--- config.mk ---
export PLATFORM = asap7
export DESIGN_NAME = gen_toggle_event_detect
export DESIGN_NICKNAME = d
export VERILOG_FILES = /design/src/rtl/gen_toggle_event_detect.sv
export SDC_FILE = /design/constraint.sdc
export NUM_CORES = 1
export LEC_CHECK = 0
export ABC_AREA = 1
export BUFFER_PORTS_ARGS = -buffer_cell BUFx3_ASAP7_75t_R
export CORE_ASPECT_RATIO = 1.75
export CORE_MARGIN = 1
export CORE_UTILIZATION = 55
export CORNER = TC
export CTS_CLUSTER_DIAMETER = 50
export CTS_CLUSTER_SIZE = 8
export DETAILED_ROUTE_END_ITERATION = 12
export GPL_TIMING_DRIVEN = 0
export PLACE_DENSITY = 0.77
export SLEW_MARGIN = 20
export SYNTH_ARGS = -nofsm -noshare
export SYNTH_HDL_FRONTEND = slang
export SYNTH_SLANG_ARGS = --single-unit
--- constraint.sdc ---
# times in ps, capacitances in fF
create_clock -name gbl_clk -period 1780 [get_ports gbl_clk]
set_clock_uncertainty 10 [all_clocks]
set_input_delay 178 -clock gbl_clk [delete_from_list [all_inputs] [get_ports gbl_clk]]
set_output_delay 178 -clock gbl_clk [all_outputs]
set_load 2 [all_outputs]
--- src/rtl/gen_toggle_event_detect.sv ---
// gen_toggle_event_detect
//   Toggle-event source for the toggle-coverage point bank. Each probed bit
//   is handled by one lane. A lane registers rise and fall pulses and keeps
//   that bit's seen mask. The top level handles warm-up, priming and the
//   coverage statistics.
//   Optional build macro: TOGGLE_ONCE_EN. When it is defined, valid reports
//   only first-time events (events whose seen bit was not yet set).

// Per-bit lane: previous sample, edge detect, seen bits, registered pulses.
module gen_toggle_event_detect_lane (
    input  logic gbl_clk,
    input  logic reset,
    input  logic sig,
    input  logic det,       // armed && en for this cycle
    input  logic clr,       // treat seen as empty this cycle
    output logic rise_vld,
    output logic fall_vld,
    output logic rise_new,  // combinational: rise not yet in seen
    output logic fall_new
);
    logic prev;
    logic seen_r, seen_f;
    logic raw_r, raw_f;
    logic base_r, base_f;

    // raw edges against the previous sample, and first-time qualification
    always_comb begin
        raw_r    = det & sig & ~prev;
        raw_f    = det & ~sig & prev;
        base_r   = seen_r & ~clr;
        base_f   = seen_f & ~clr;
        rise_new = raw_r & ~base_r;
        fall_new = raw_f & ~base_f;
    end

    // prev follows sig on every non-reset cycle so re-enabling never sees stale edges
    always_ff @(posedge gbl_clk) begin
        if (!reset) begin
            prev     <= 1'b0;
            seen_r   <= 1'b0;
            seen_f   <= 1'b0;
            rise_vld <= 1'b0;
            fall_vld <= 1'b0;
        end else begin
            prev     <= sig;
            seen_r   <= base_r | raw_r;
            seen_f   <= base_f | raw_f;
`ifdef TOGGLE_ONCE_EN
            rise_vld <= rise_new;
            fall_vld <= fall_new;
`else
            rise_vld <= raw_r;
            fall_vld <= raw_f;
`endif
        end
    end
endmodule

module gen_toggle_event_detect #(
    parameter int WIDTH  = 23,
    parameter int WARMUP = 4,
    localparam int NB    = 2 * WIDTH,
    localparam int CW    = $clog2(NB + 1)
) (
    input  logic          gbl_clk,
    input  logic          reset,
    input  logic [WIDTH-1:0] sig,
    input  logic          en,
    input  logic          clr_seen,
    output logic [NB-1:0] valid,
    output logic [CW-1:0] new_hits,
    output logic [CW-1:0] covered_cnt,
    output logic          all_covered
);
    localparam logic [7:0] WARM_LIM = 8'(WARMUP);

    logic          primed;
    logic [7:0]    warm;
    logic          armed;
    logic          det;
    logic [NB-1:0] new_vec;
    logic [CW-1:0] hits_nxt;
    logic [CW-1:0] covered_nxt;

    function automatic logic [CW-1:0] popcnt(input logic [NB-1:0] v);
        logic [CW-1:0] c;
        c = '0;
        for (int i = 0; i < NB; i++) c = c + CW'(v[i]);
        return c;
    endfunction

    gen_toggle_event_detect_lane u_lane [WIDTH-1:0] (
        .gbl_clk  (gbl_clk),
        .reset    (reset),
        .sig      (sig),
        .det      (det),
        .clr      (clr_seen),
        .rise_vld (valid[WIDTH-1:0]),
        .fall_vld (valid[NB-1:WIDTH]),
        .rise_new (new_vec[WIDTH-1:0]),
        .fall_new (new_vec[NB-1:WIDTH])
    );

    // arming and the next coverage statistics
    always_comb begin
        armed       = primed && (warm == WARM_LIM);
        det         = armed && en;
        hits_nxt    = popcnt(new_vec);
        covered_nxt = clr_seen ? hits_nxt : covered_cnt + hits_nxt;
    end

    // first sample only primes; warm-up counts the cycles after priming
    always_ff @(posedge gbl_clk) begin
        if (!reset) begin
            primed <= 1'b0;
            warm   <= 8'd0;
        end else begin
            primed <= 1'b1;
            if (primed && warm < WARM_LIM) warm <= warm + 8'd1;
        end
    end

    // statistics registered alongside the valid pulses
    always_ff @(posedge gbl_clk) begin
        if (!reset) begin
            new_hits    <= '0;
            covered_cnt <= '0;
            all_covered <= 1'b0;
        end else begin
            new_hits    <= hits_nxt;
            covered_cnt <= covered_nxt;
            all_covered <= (covered_nxt == CW'(NB));
        end
    end
endmodule
# [Word level (Yosys, flattened, before mapping)]
# Cells that the tools add are included.
[op_classes] add_sub_neg=47 n_lt_le_gt_ge=1 bitwise=323 n_mux=2 n_mul=0 eq_ne=2 div_mod_pow=0 reduce_logical=3 n_shift=0
[op_table] cell="$add A6 B1 Y6" count=40
[op_table] cell="$and A1 B1 Y1" count=184
[op_table] cell="$not A1 Y1" count=93
[op_table] cell="$or A1 B1 Y1" count=46
[op_table] cell="$add A8 B1 Y8 const B" count=1
[op_table] cell="$eq A8 B3 Y1 const B" count=1
[op_table] cell="$lt A8 B3 Y1 const B" count=1
[op_table] cell="$add A5 B1 Y6" count=1
[op_table] cell="$add A6 B6 Y6" count=1
[op_table] cell="$eq A6 B6 Y1 const B" count=1
[op_table] cell="$mux W6" count=1
[op_table] cell="$add A4 B1 Y5" count=1
[op_table] cell="$add A3 B1 Y4" count=1
[op_table] cell="$add A2 B1 Y3" count=1
[op_table] cell="$logic_and A1 B1 Y1" count=3
[op_table] cell="$add A1 B1 Y2" count=1
[op_table] cell="$mux W1" count=1
[totals] latch_bits=0 memories=0 register_bits=137 mem_bits_rw=0 elab_cells=498 romBits=0 out_inout_bits=59 input_bits=27

# [Logic depth before layout (Yosys ltp)]
# Gate-level depths: netlist of run 1.
[depth] word_depth=54 depth_mapped=36 mapped_depth_nobuf=34

# [Cells and area by module]
# Synthesis of run 1 repeated with hierarchy kept, for this count alone.
[unflattened] cells_unflattened=806 area_unflattened_um2=102.002
[modules_own_cells] mod="gen_toggle_event_detect_lane" area_each_um2=3.164 n_inst=23 seq_area_each_um2=1.458 cells_per_inst=24
[modules_own_cells] mod="gen_toggle_event_detect" area_each_um2=29.233 n_inst=1 seq_area_each_um2=6.415 cells_per_inst=254

# [Worst setup path after synthesis of run 1]
# Ideal clock, no wire load.
[synth_timing] path_kind="input to register" startpoint="input port en" endpoint="register all_covered" path_stages=31 required_ps=1749.0 path_slack_ps=559.8 arrival_time_ps=1189.2 setup_time_ps=21.0 path_buffers=2 cell_sequence="AND4x2 AND2x4 BUFx12f BUFx3 AND3x1 OA21x2 FAx1 FAx1 FAx1 INVx1 FAx1 INVx1 FAx1 INVx1 FAx1 INVx1 FAx1 INVx1 AND2x4 FAx1 INVx1 FAx1 FAx1 INVx1 FAx1 AO21x1 AO21x1 XOR2x2 AND3x1 NAND2x1 NOR3x1"
[synth_via] elab_chain_len=52 word_cells_on_any_way=187 cone_classes="add/sub (46); eq/ne (1); mux (1); bitwise (138); reduce/logical (1)"
[synth_lines] item="start, declared" line="68" source="input logic en,"
[synth_lines] item="$logic_and A1 B1 Y1 *" line="107" source="det = armed && en;"
[synth_lines] item="$and A1 B1 Y1 (2 in a row)" line="28" source="raw_r = det & sig & ~prev;"
[synth_lines] item="$and A1 B1 Y1" line="32" source="rise_new = raw_r & ~base_r;"
[synth_lines] item="$add A1 B1 Y2" line="88" source="for (int i = 0; i < NB; i++) c = c + CW'(v[i]);"
[synth_lines] item="$add A2 B1 Y3" line="88"
[synth_lines] item="$add A3 B1 Y4" line="88"
[synth_lines] item="$add A4 B1 Y5" line="88"
[synth_lines] item="$add A5 B1 Y6" line="88"
[synth_lines] item="$add A6 B1 Y6 (39 in a row)" line="88"
[synth_lines] item="$add A6 B1 Y6 *" line="88"
[synth_lines] item="net hits_nxt[1]" line="82" source="logic [CW-1:0] hits_nxt;"
[synth_lines] item="$add A6 B6 Y6" line="109" source="covered_nxt = clr_seen ? hits_nxt : covered_cnt + hits_nxt;"
[synth_lines] item="$mux W6 *" line="109"
[synth_lines] item="$eq A6 B6 Y1 *" line="132" source="all_covered <= (covered_nxt == CW'(NB));"
[synth_lines] item="end signal, assigned" line="132"
[synth_lines] item="end, declared" line="73" source="output logic all_covered"
# Mark *: on every way through the listed nets, which the timed path passes. The rest lies on a longest branch.
# A chain may end at the register's enable or synchronous reset.

# [Worst setup path after layout of run 1]
# Ends and elaborated chain as after synthesis.

==> flow_summary.toml, run 1 <==
[global_routing]
grt_pass1_vias = 6056
grt_max_degree = 17
grt-ovfl-total = 0
track_usage_pct = 9.90
grt_pass1_wl_um = 2820

[sta]
setup_slack_ps = 508
final_max_slew_viol_count = 0
fin_crit_sh_pct = 71.5
tightest_slew_ps = 128
layout_min_cycle_time_ps = 1272
grt_setup_unrepaired = "no"
hold_viol_final = 0
finalSetupViolations = 0
setup-tns-final_ps = 0
fmax_ghz = 0.786
maxSlewHeadroom_pct = 59.9

[clock_network]
cts_tree = "done"
insertion_delay_ps = 86
cts.clk_slew.worst_paths_ps = 14
cts_hold_buf = 0
cts_max_level = 4
clock-sinks = 137
root_buffer = "BUFx4"
cts_setup_buffers = 0
cts_resized = 0
cts_buffer_depth = 2
cts_buffers = 17

[place]
gp_congestion = 0.579
pre_cts_slack_ps = 423
io_buffers = 85
placed_cells_incl_taps = 951
placed_area_um2 = 106
dp_hpwl_um = 1400

[finish]
register_area_um2 = 39.9
diodes = 0
design_area_um2 = 113
nets = 910
drive_above_1_share_pct = 38.3
fillers = 849
multiInputGateArea_um2 = 42.9
final_cells = 983
syn2layout_area_growth_pct = 19.3
utilization_pct = 67.4

[floorplanning]
rows = 63
fp.dieH_um = 19.3
top_level_ports = 86
dieArea_um2 = 230
die_w_um = 11.9
core-area_um2 = 167
initial_core_util_pct = 56.5

[worst_setup_path]
cp_data_arrival_time_ps = 1327
crit_path_max_incr_delay_ps = 95
start_kind = "input pin"
endpoint_kind = "flip-flop"
path_common_cell = "FAx1"
critical_path_class = "input pin to flip-flop"
cp.required_ps = 1835
path_delay_family = "adder cells"
cp_max_fo = 10
path_buf_inv = 10
cp_slowest_cell = "FAx1"

[synthesis]
synthFlopType = "DFFHQNx1"
syn_area_per_cell_um2 = 0.128
yosys.area.top_type = "DFFHQNx1"
netlist_area_um2 = 94.4
synthArstFlopShare_pct = 0
synth_nets = 806
synth_warnings = 1
synth_cell_types = 32
synth_cells = 740
synth-seq-cells = 137
yosysMostFrequentCell = "DFFHQNx1"
synthTopCellsByArea = "DFFHQNx1, FAx1, NOR2x1"
synth_top_area_share_pct = 42.3
yosysSeqAreaShare_pct = 42.3
ys_top_cells_by_count = "DFFHQNx1, INVx1, NOR2x1, AND2x2, BUFx2"

[detailed_routing]
dr.pass1.iters = 4
dr_wl_m4_um = 114
dr_wl_m3_um = 1020
drt_iter0_drc = 67
post_drt_via_cell_ratio = 6.00
drc = 0
ant_nets = 0
via_count = 5900
top_layer_used = "M5"
routed_wl_um = 1770
wl_per_cell_um = 1.80
wl_m2_um = 550

[status]
status = "finished, final reports clean"

[power]
p_per_area_nw_per_um2 = 1980
p_leak_nw = 119
max-vdd-ir-drop_v = 0.00123

[worst_hold_path]
min_path_type = "flip-flop to flip-flop"

[run]
drv_cap = 0
-- layout by cell type (no fill, tap or decap), drive strengths merged, types with 2 or more instances in the layout --
master / n
XNOR2: 2
FA: 39
AND4: 5
INV: 135
NOR3: 21
DFFHQN: 137
BUF: 190
NOR2: 81
XOR2: 6
AOI21: 9
AND2: 81
NAND2: 15
OA21: 44
AO21: 51
OAI21: 7
AND3: 28
-- registers in the layout (all words and copies together) (netlist names) --
register         count
u_lane.seen_r       23
u_lane.prev         23
u_lane.seen_f       23
warm                 8
new_hits             6
all_covered          1
primed               1
u_lane.fall_vld     23
covered_cnt          6
u_lane.rise_vld     23
-- metal layers --
layer / vias to the layer above / GRT usage [%]
M1: 2331 / -
M2: 3190 / 17.2
M3: 299 / 23.9
M4: 80 / 2.28
M5: 0 / 4.06
M6: 0 / 0
M7: - / 0
-- worst paths after layout --
path / from / to / slack [ps] / cells past startpoint
min: warm[7]$_SDFFE_PN0P_ / warm[7]$_SDFFE_PN0P_ / 45 / 1
max reg2reg: warm[1]$_SDFFE_PN0P_ / all_covered$_SDFF_PN0_ / 533 / 32
max: en / all_covered$_SDFF_PN0_ / 508 / 32
min reg2reg: warm[7]$_SDFFE_PN0P_ / warm[7]$_SDFFE_PN0P_ / 45 / 1
-- stage by stage --
step,power [mW],hold slack (ps)
2_1_floorplan,0.102,42.3
3_3_place_gp,0.105,43.7
3_5_place_dp,0.105,44.6
4_1_cts,0.224,45.2
5_1_grt,0.227,47.9
6_report,0.223,45.1
-- final cells by class --
cell class                 count  share of cell area, %
tap                          126                   3.26
inverter                     133                   5.18
buffer                        75                   5.10
clock buffer                  30                   6.20
sequential                   137                   35.5
timing repair buffer          85                   6.60
multi-input combinational    395                   38.1
clock inverter                 2                  0.155
-- cell families (layout without fill, tap and decap cells) --
kind of cell	after synthesis	count (layout)	synth area share (%)
AOI/OAI and AO/OA	113	113	11.8
xor gates and xnor gates	8	8	1.41
adders and majority gates	39	39	8.43
buffers and inverters	208	325	12.3
DFF	137	137	42.3
and+or+nand+nor	235	235	23.8
-- report_power, final --
part | internal, mW | switching [mW] | total, mW
clock network | 0.0834 | 0.0374 | 0.121
registers | 0.0924 | 0.000854 | 0.0932
logic | 0.00360 | 0.00556 | 0.00925
Power figures use the tool's default switching activity.
==> run 2, diff against run 1 <==
--- a/config.mk
+++ b/config.mk
@@ -9,13 +9,13 @@
 export BUFFER_PORTS_ARGS = -buffer_cell BUFx3_ASAP7_75t_R
 export CORE_ASPECT_RATIO = 1.75
 export CORE_MARGIN = 1
-export CORE_UTILIZATION = 55
+export CORE_UTILIZATION = 53
 export CORNER = TC
 export CTS_CLUSTER_DIAMETER = 50
 export CTS_CLUSTER_SIZE = 8
 export DETAILED_ROUTE_END_ITERATION = 12
 export GPL_TIMING_DRIVEN = 0
-export PLACE_DENSITY = 0.77
+export PLACE_DENSITY = 0.78
 export SLEW_MARGIN = 20
 export SYNTH_ARGS = -nofsm -noshare
 export SYNTH_HDL_FRONTEND = slang
==> constraint.sdc (replaced) <==
# times in ps, capacitances in fF
create_clock -name gbl_clk -period 1041 [get_ports gbl_clk]
set_clock_uncertainty 10 [all_clocks]
set_input_delay 104.1 -clock gbl_clk [delete_from_list [all_inputs] [get_ports gbl_clk]]
set_output_delay 104.1 -clock gbl_clk [all_outputs]
set_load 2 [all_outputs]
==> run 2 against run 1 <==
Net effect:
- the run now ends with setup timing unresolved
- sequential share of layout area shrank 0.48 points
- setup slack got worse by 570 ps
- total power grew 52%
- sequential power is 71% higher
- clock power is 36% higher
- combinational power rose by 76%
- final area up 1.4%
==> flow_summary.toml, run 2 (synthesis results as in run 1) <==
[power]
p_per_area_nw_per_um2 = 2980
p_leak_nw = 120
max-vdd-ir-drop_v = 0.00142

[sta]
fmax_ghz = 0.905
final_max_slew_viol_count = 0
finalSetupViolations = 4
grt_setup_unrepaired = "yes"
hold_viol_final = 0
hold_ws_ps = 19.9
layout_min_cycle_time_ps = 1105
setup-tns-final_ps = -151
tightest_slew_ps = 123
fin_crit_sh_pct = 106
setup_slack_ps = -64.4
maxSlewHeadroom_pct = 61.4

[place]
dp_hpwl_um = 1410
io_buffers = 85
gp_congestion = 0.562
placed_cells_incl_taps = 955
placed_area_um2 = 106

[floorplanning]
dieArea_um2 = 238
die_w_um = 12.1
fp.dieH_um = 19.7
initial_core_util_pct = 53.6
top_level_ports = 86
rows = 65
core-area_um2 = 176

[finish]
design_area_um2 = 114
nets = 929
layout_commonest_cell = "DFFHQNx1"
diodes = 0
final_cell_mix = "DFFHQNx1, INVx1, BUFx3"
fillers = 885
syn2layout_area_growth_pct = 21.0
final_cells = 1006
register_area_um2 = 39.9
drive_above_1_share_pct = 39.8
multiInputGateArea_um2 = 43.0

[clock_network]
clock-sinks = 137
cts_hold_buf = 0
cts.clk_slew.worst_paths_ps = 17
cts_max_level = 4
cts_tree = "done"
cts_buffer_depth = 2
insertion_delay_ps = 85
cts_buffers = 17
root_buffer = "BUFx4"

[global_routing]
grt_pass1_vias = 6114
track_usage_pct = 9.64
grt_max_degree = 17
grt-ovfl-total = 0
grt_pass1_wl_um = 2910

[detailed_routing]
wl_per_cell_um = 1.79
via_count = 6008
dr.pass1.iters = 3
drc = 0
post_drt_via_cell_ratio = 5.97
dr_wl_m4_um = 126
dr_wl_m3_um = 1050
ant_nets = 0
drt_iter0_drc = 124
routed_wl_um = 1800
wl_m2_um = 549

[worst_setup_path]
crit_path_max_incr_delay_ps = 65
endpoint_kind = "flip-flop"
start_kind = "flip-flop"
cp_max_fo = 6
cp_slowest_cell = "FAx1"
cp_data_arrival_time_ps = 1164
path_common_cell = "FAx1"
critical_path_class = "flip-flop to flip-flop"
cp.required_ps = 1100

[status]
violations = "setup timing"
status = "finished with violations"

[worst_hold_path]
min_path_type = "input pin to flip-flop"

[run]
drv_cap = 0
[run 2: final timing paths]
path	start	endpoint	slack, ps	cells after the start
hold reg to reg	warm[7]$_SDFFE_PN0P_	warm[7]$_SDFFE_PN0P_	45	1
setup reg to reg	warm[3]$_SDFFE_PN0P_	all_covered$_SDFF_PN0_	-64	33
setup / recovery	warm[3]$_SDFFE_PN0P_	all_covered$_SDFF_PN0_	-64	33
hold / removal	reset	primed$_DFF_P_	20	1
[run 2: area by class of cell]
type                            count  share of cell area [%]
Multi-Input combinational cell    395                    37.6
Timing Repair Buffer              105                    8.09
Tap cell                          130                    3.32
Buffer                             74                    4.95
Sequential cell                   137                    35.0
Clock inverter                     13                    2.40
Inverter                          133                    5.12
Clock buffer                       19                    3.51
[run 2: what timing repair did]
action                                  CTS  global route
pin swaps                                19             3
hold endpoints to repair                  0             0
resized for setup                         2             0
endpoints found under the setup margin    7             5
setup buffers                            17             4
[run 2: through the flow]
| stage | util [%] | worst slack, ps | power (mW) |
|---|---|---|---|
| 2_1_floorplan | - | -88.4 | 0.174 |
| 3_3_place_gp | 60.0 | -215 | 0.180 |
| 3_5_place_dp | 60.0 | -224 | 0.180 |
| 4_1_cts | 64.7 | -64.9 | 0.341 |
| 5_1_grt | 64.8 | -117 | 0.347 |
| 6_report | 64.8 | -64.4 | 0.340 |
[run 2: critical path: cells and delay by family, from the launching register on]
family,cells,cell delay [ps]
DFF,1,56
buffers and inverters,10,215
AOI/OAI and AO/OA,3,79
and+or+nand+nor,8,184
adders and majority gates,11,504
xor gates and xnor gates,1,35
[run 2: layer usage]
metal  track usage [%]  share of wire, %
M2                17.1                30
M3                23.6                58
M4                2.41               7.0
M5                2.89               4.0
M6                   0                 0
M7                   0                 0
[run 2: power breakdown]
group | total, mW | switching, mW | internal [mW]
Sequential | 0.159 | 0.00145 | 0.158
Clock | 0.165 | 0.0757 | 0.0895
Combinational | 0.0163 | 0.00970 | 0.00649
Total | 0.340 | 0.0869 | 0.254
==> run 3, diff against run 2 <==
--- a/config.mk
+++ b/config.mk
@@ -15,6 +15,7 @@
 export CTS_CLUSTER_SIZE = 8
 export DETAILED_ROUTE_END_ITERATION = 12
 export GPL_TIMING_DRIVEN = 0
+export MAX_ROUTING_LAYER = M5
 export PLACE_DENSITY = 0.78
 export SLEW_MARGIN = 20
 export SYNTH_ARGS = -nofsm -noshare
==> run 3 against run 2 <==
Net effect:
- the run still ends with setup timing unresolved
- final cell count stayed put
- clock power about the same
- critical endpoint unchanged
- first-iteration DRC count fell by 4.0%
- critical path type unchanged
- total power rose by 0.11%
- global-route usage up 2.9 points
- worst hold slack lost 0.56 ps
- combinational power barely moved
==> flow_summary.toml, run 3 (synthesis results as in run 1) <==
[status]
status = "finished with violations"
violations = "setup timing"

[floorplanning]
core-area_um2 = 176
rows = 65
top_level_ports = 86
initial_core_util_pct = 53.6
die_w_um = 12.1
dieArea_um2 = 238
fp.dieH_um = 19.7

[sta]
hold_viol_final = 0
hold_ws_ps = 19.4
final_max_slew_viol_count = 0
setup_slack_ps = -64.0
finalSetupViolations = 4
grt_setup_unrepaired = "yes"
maxSlewHeadroom_pct = 61.1
setup-tns-final_ps = -151
fmax_ghz = 0.905
tightest_slew_ps = 124
layout_min_cycle_time_ps = 1105
fin_crit_sh_pct = 106

[global_routing]
grt_pass1_vias = 6109
grt-ovfl-total = 0
track_usage_pct = 12.5
grt_max_degree = 17
grt_pass1_wl_um = 2900

[worst_setup_path]
cp_slowest_cell = "FAx1"
endpoint_kind = "flip-flop"
reg2reg_depth = 33
crit_path_max_incr_delay_ps = 67
path_common_cell = "FAx1"
cp.required_ps = 1100
critical_path_class = "flip-flop to flip-flop"
start_kind = "flip-flop"
cp_data_arrival_time_ps = 1164
cp_max_fo = 6

[clock_network]
cts_tree = "done"
cts.clk_slew.worst_paths_ps = 17
cts_buffers = 17
root_buffer = "BUFx4"
cts_hold_buf = 0
insertion_delay_ps = 85
cts_buffer_depth = 2
clock-sinks = 137
cts_max_level = 4

[finish]
fillers = 885
final_cells = 1006
layout_commonest_cell = "DFFHQNx1"
final_cell_mix = "DFFHQNx1, INVx1, BUFx3"
syn2layout_area_growth_pct = 21.0
nets = 929
drive_above_1_share_pct = 39.8
diodes = 0

[worst_hold_path]
min_path_type = "input pin to flip-flop"
hold_depth = 1

[detailed_routing]
post_drt_via_cell_ratio = 6.03
routed_wl_um = 1810
drc = 0
drt_iter0_drc = 119
wl_per_cell_um = 1.80
ant_nets = 0
dr.pass1.iters = 4
via_count = 6066

[power]
finalPower_mw = 0.341
p_leak_nw = 120
p_per_area_nw_per_um2 = 2980
max-vdd-ir-drop_v = 0.00143

[run]
drv_cap = 0

[place]
placed_cells_incl_taps = 955
io_buffers = 85
gp_congestion = 0.624
pre_cts_slack_ps = -224
dp_hpwl_um = 1410
run 3: cell counts in the layout (fill, tap and decap cells not counted):
No cell type changed its count.
run 3: final timing paths:
kind	from	end	slack, ps
worst max-delay path	warm[3]$_SDFFE_PN0P_	all_covered$_SDFF_PN0_	-64
worst min-delay path	reset	primed$_DFF_P_	19
worst max register to register	warm[3]$_SDFFE_PN0P_	all_covered$_SDFF_PN0_	-64
worst min register to register	warm[7]$_SDFFE_PN0P_	warm[7]$_SDFFE_PN0P_	45
run 3: cell type report:
type                    count  area [um^2]  share of cell area [%]
multi-input cells         395         43.0                    37.6
well taps                 130         3.79                    3.32
repair buffers            105         9.24                    8.09
inverters                 133         5.85                    5.12
clock inverters            13         2.74                    2.40
clock buffers              19         4.01                    3.51
flip-flops and latches    137         39.9                    35.0
plain buffers              74         5.66                    4.95
run 3: metrics by stage:
step                      util (%)  cell area [um^2]
final                         64.8               114
after global routing          64.8               114
after CTS                     64.7               114
after detailed placement      60.0               106
after global placement        60.0               106
after floorplan                  -              94.6
run 3: routing by layer:
metal | wire length (um) | up-vias | GRT usage (%)
M2 | 569 | 3306 | 17.3
M7 | 0 | - | -
M6 | 0 | 0 | -
M4 | 113 | 73 | 2.23
M5 | 74 | 0 | 3.07
M1 | - | 2366 | -
M3 | 1050 | 321 | 23.5
run 3: worst max-delay path, delay by kind of cell, from the launching register on:
| kind | cells | cell delay (ps) |
|---|---|---|
| adder cells (fa/ha/maj) | 11 | 503 |
| buffers and inverters | 10 | 215 |
| flip-flops | 1 | 56 |
| AO/OA/AOI/OAI | 3 | 79 |
| AND/OR/NAND/NOR | 8 | 184 |
| XOR/XNOR | 1 | 35 |
run 3: what timing repair did:
action                                  4_1_cts  5_1_grt
resized for setup                             2        0
pin swaps                                    19        3
setup buffers                                17        4
endpoints found under the setup margin        7        5
run 3: where the power goes:
part           internal, mW  leakage, nW  switching, mW
Clock                0.0895         7.93         0.0761
Combinational       0.00649         82.1        0.00971
Sequential            0.158         30.2        0.00146
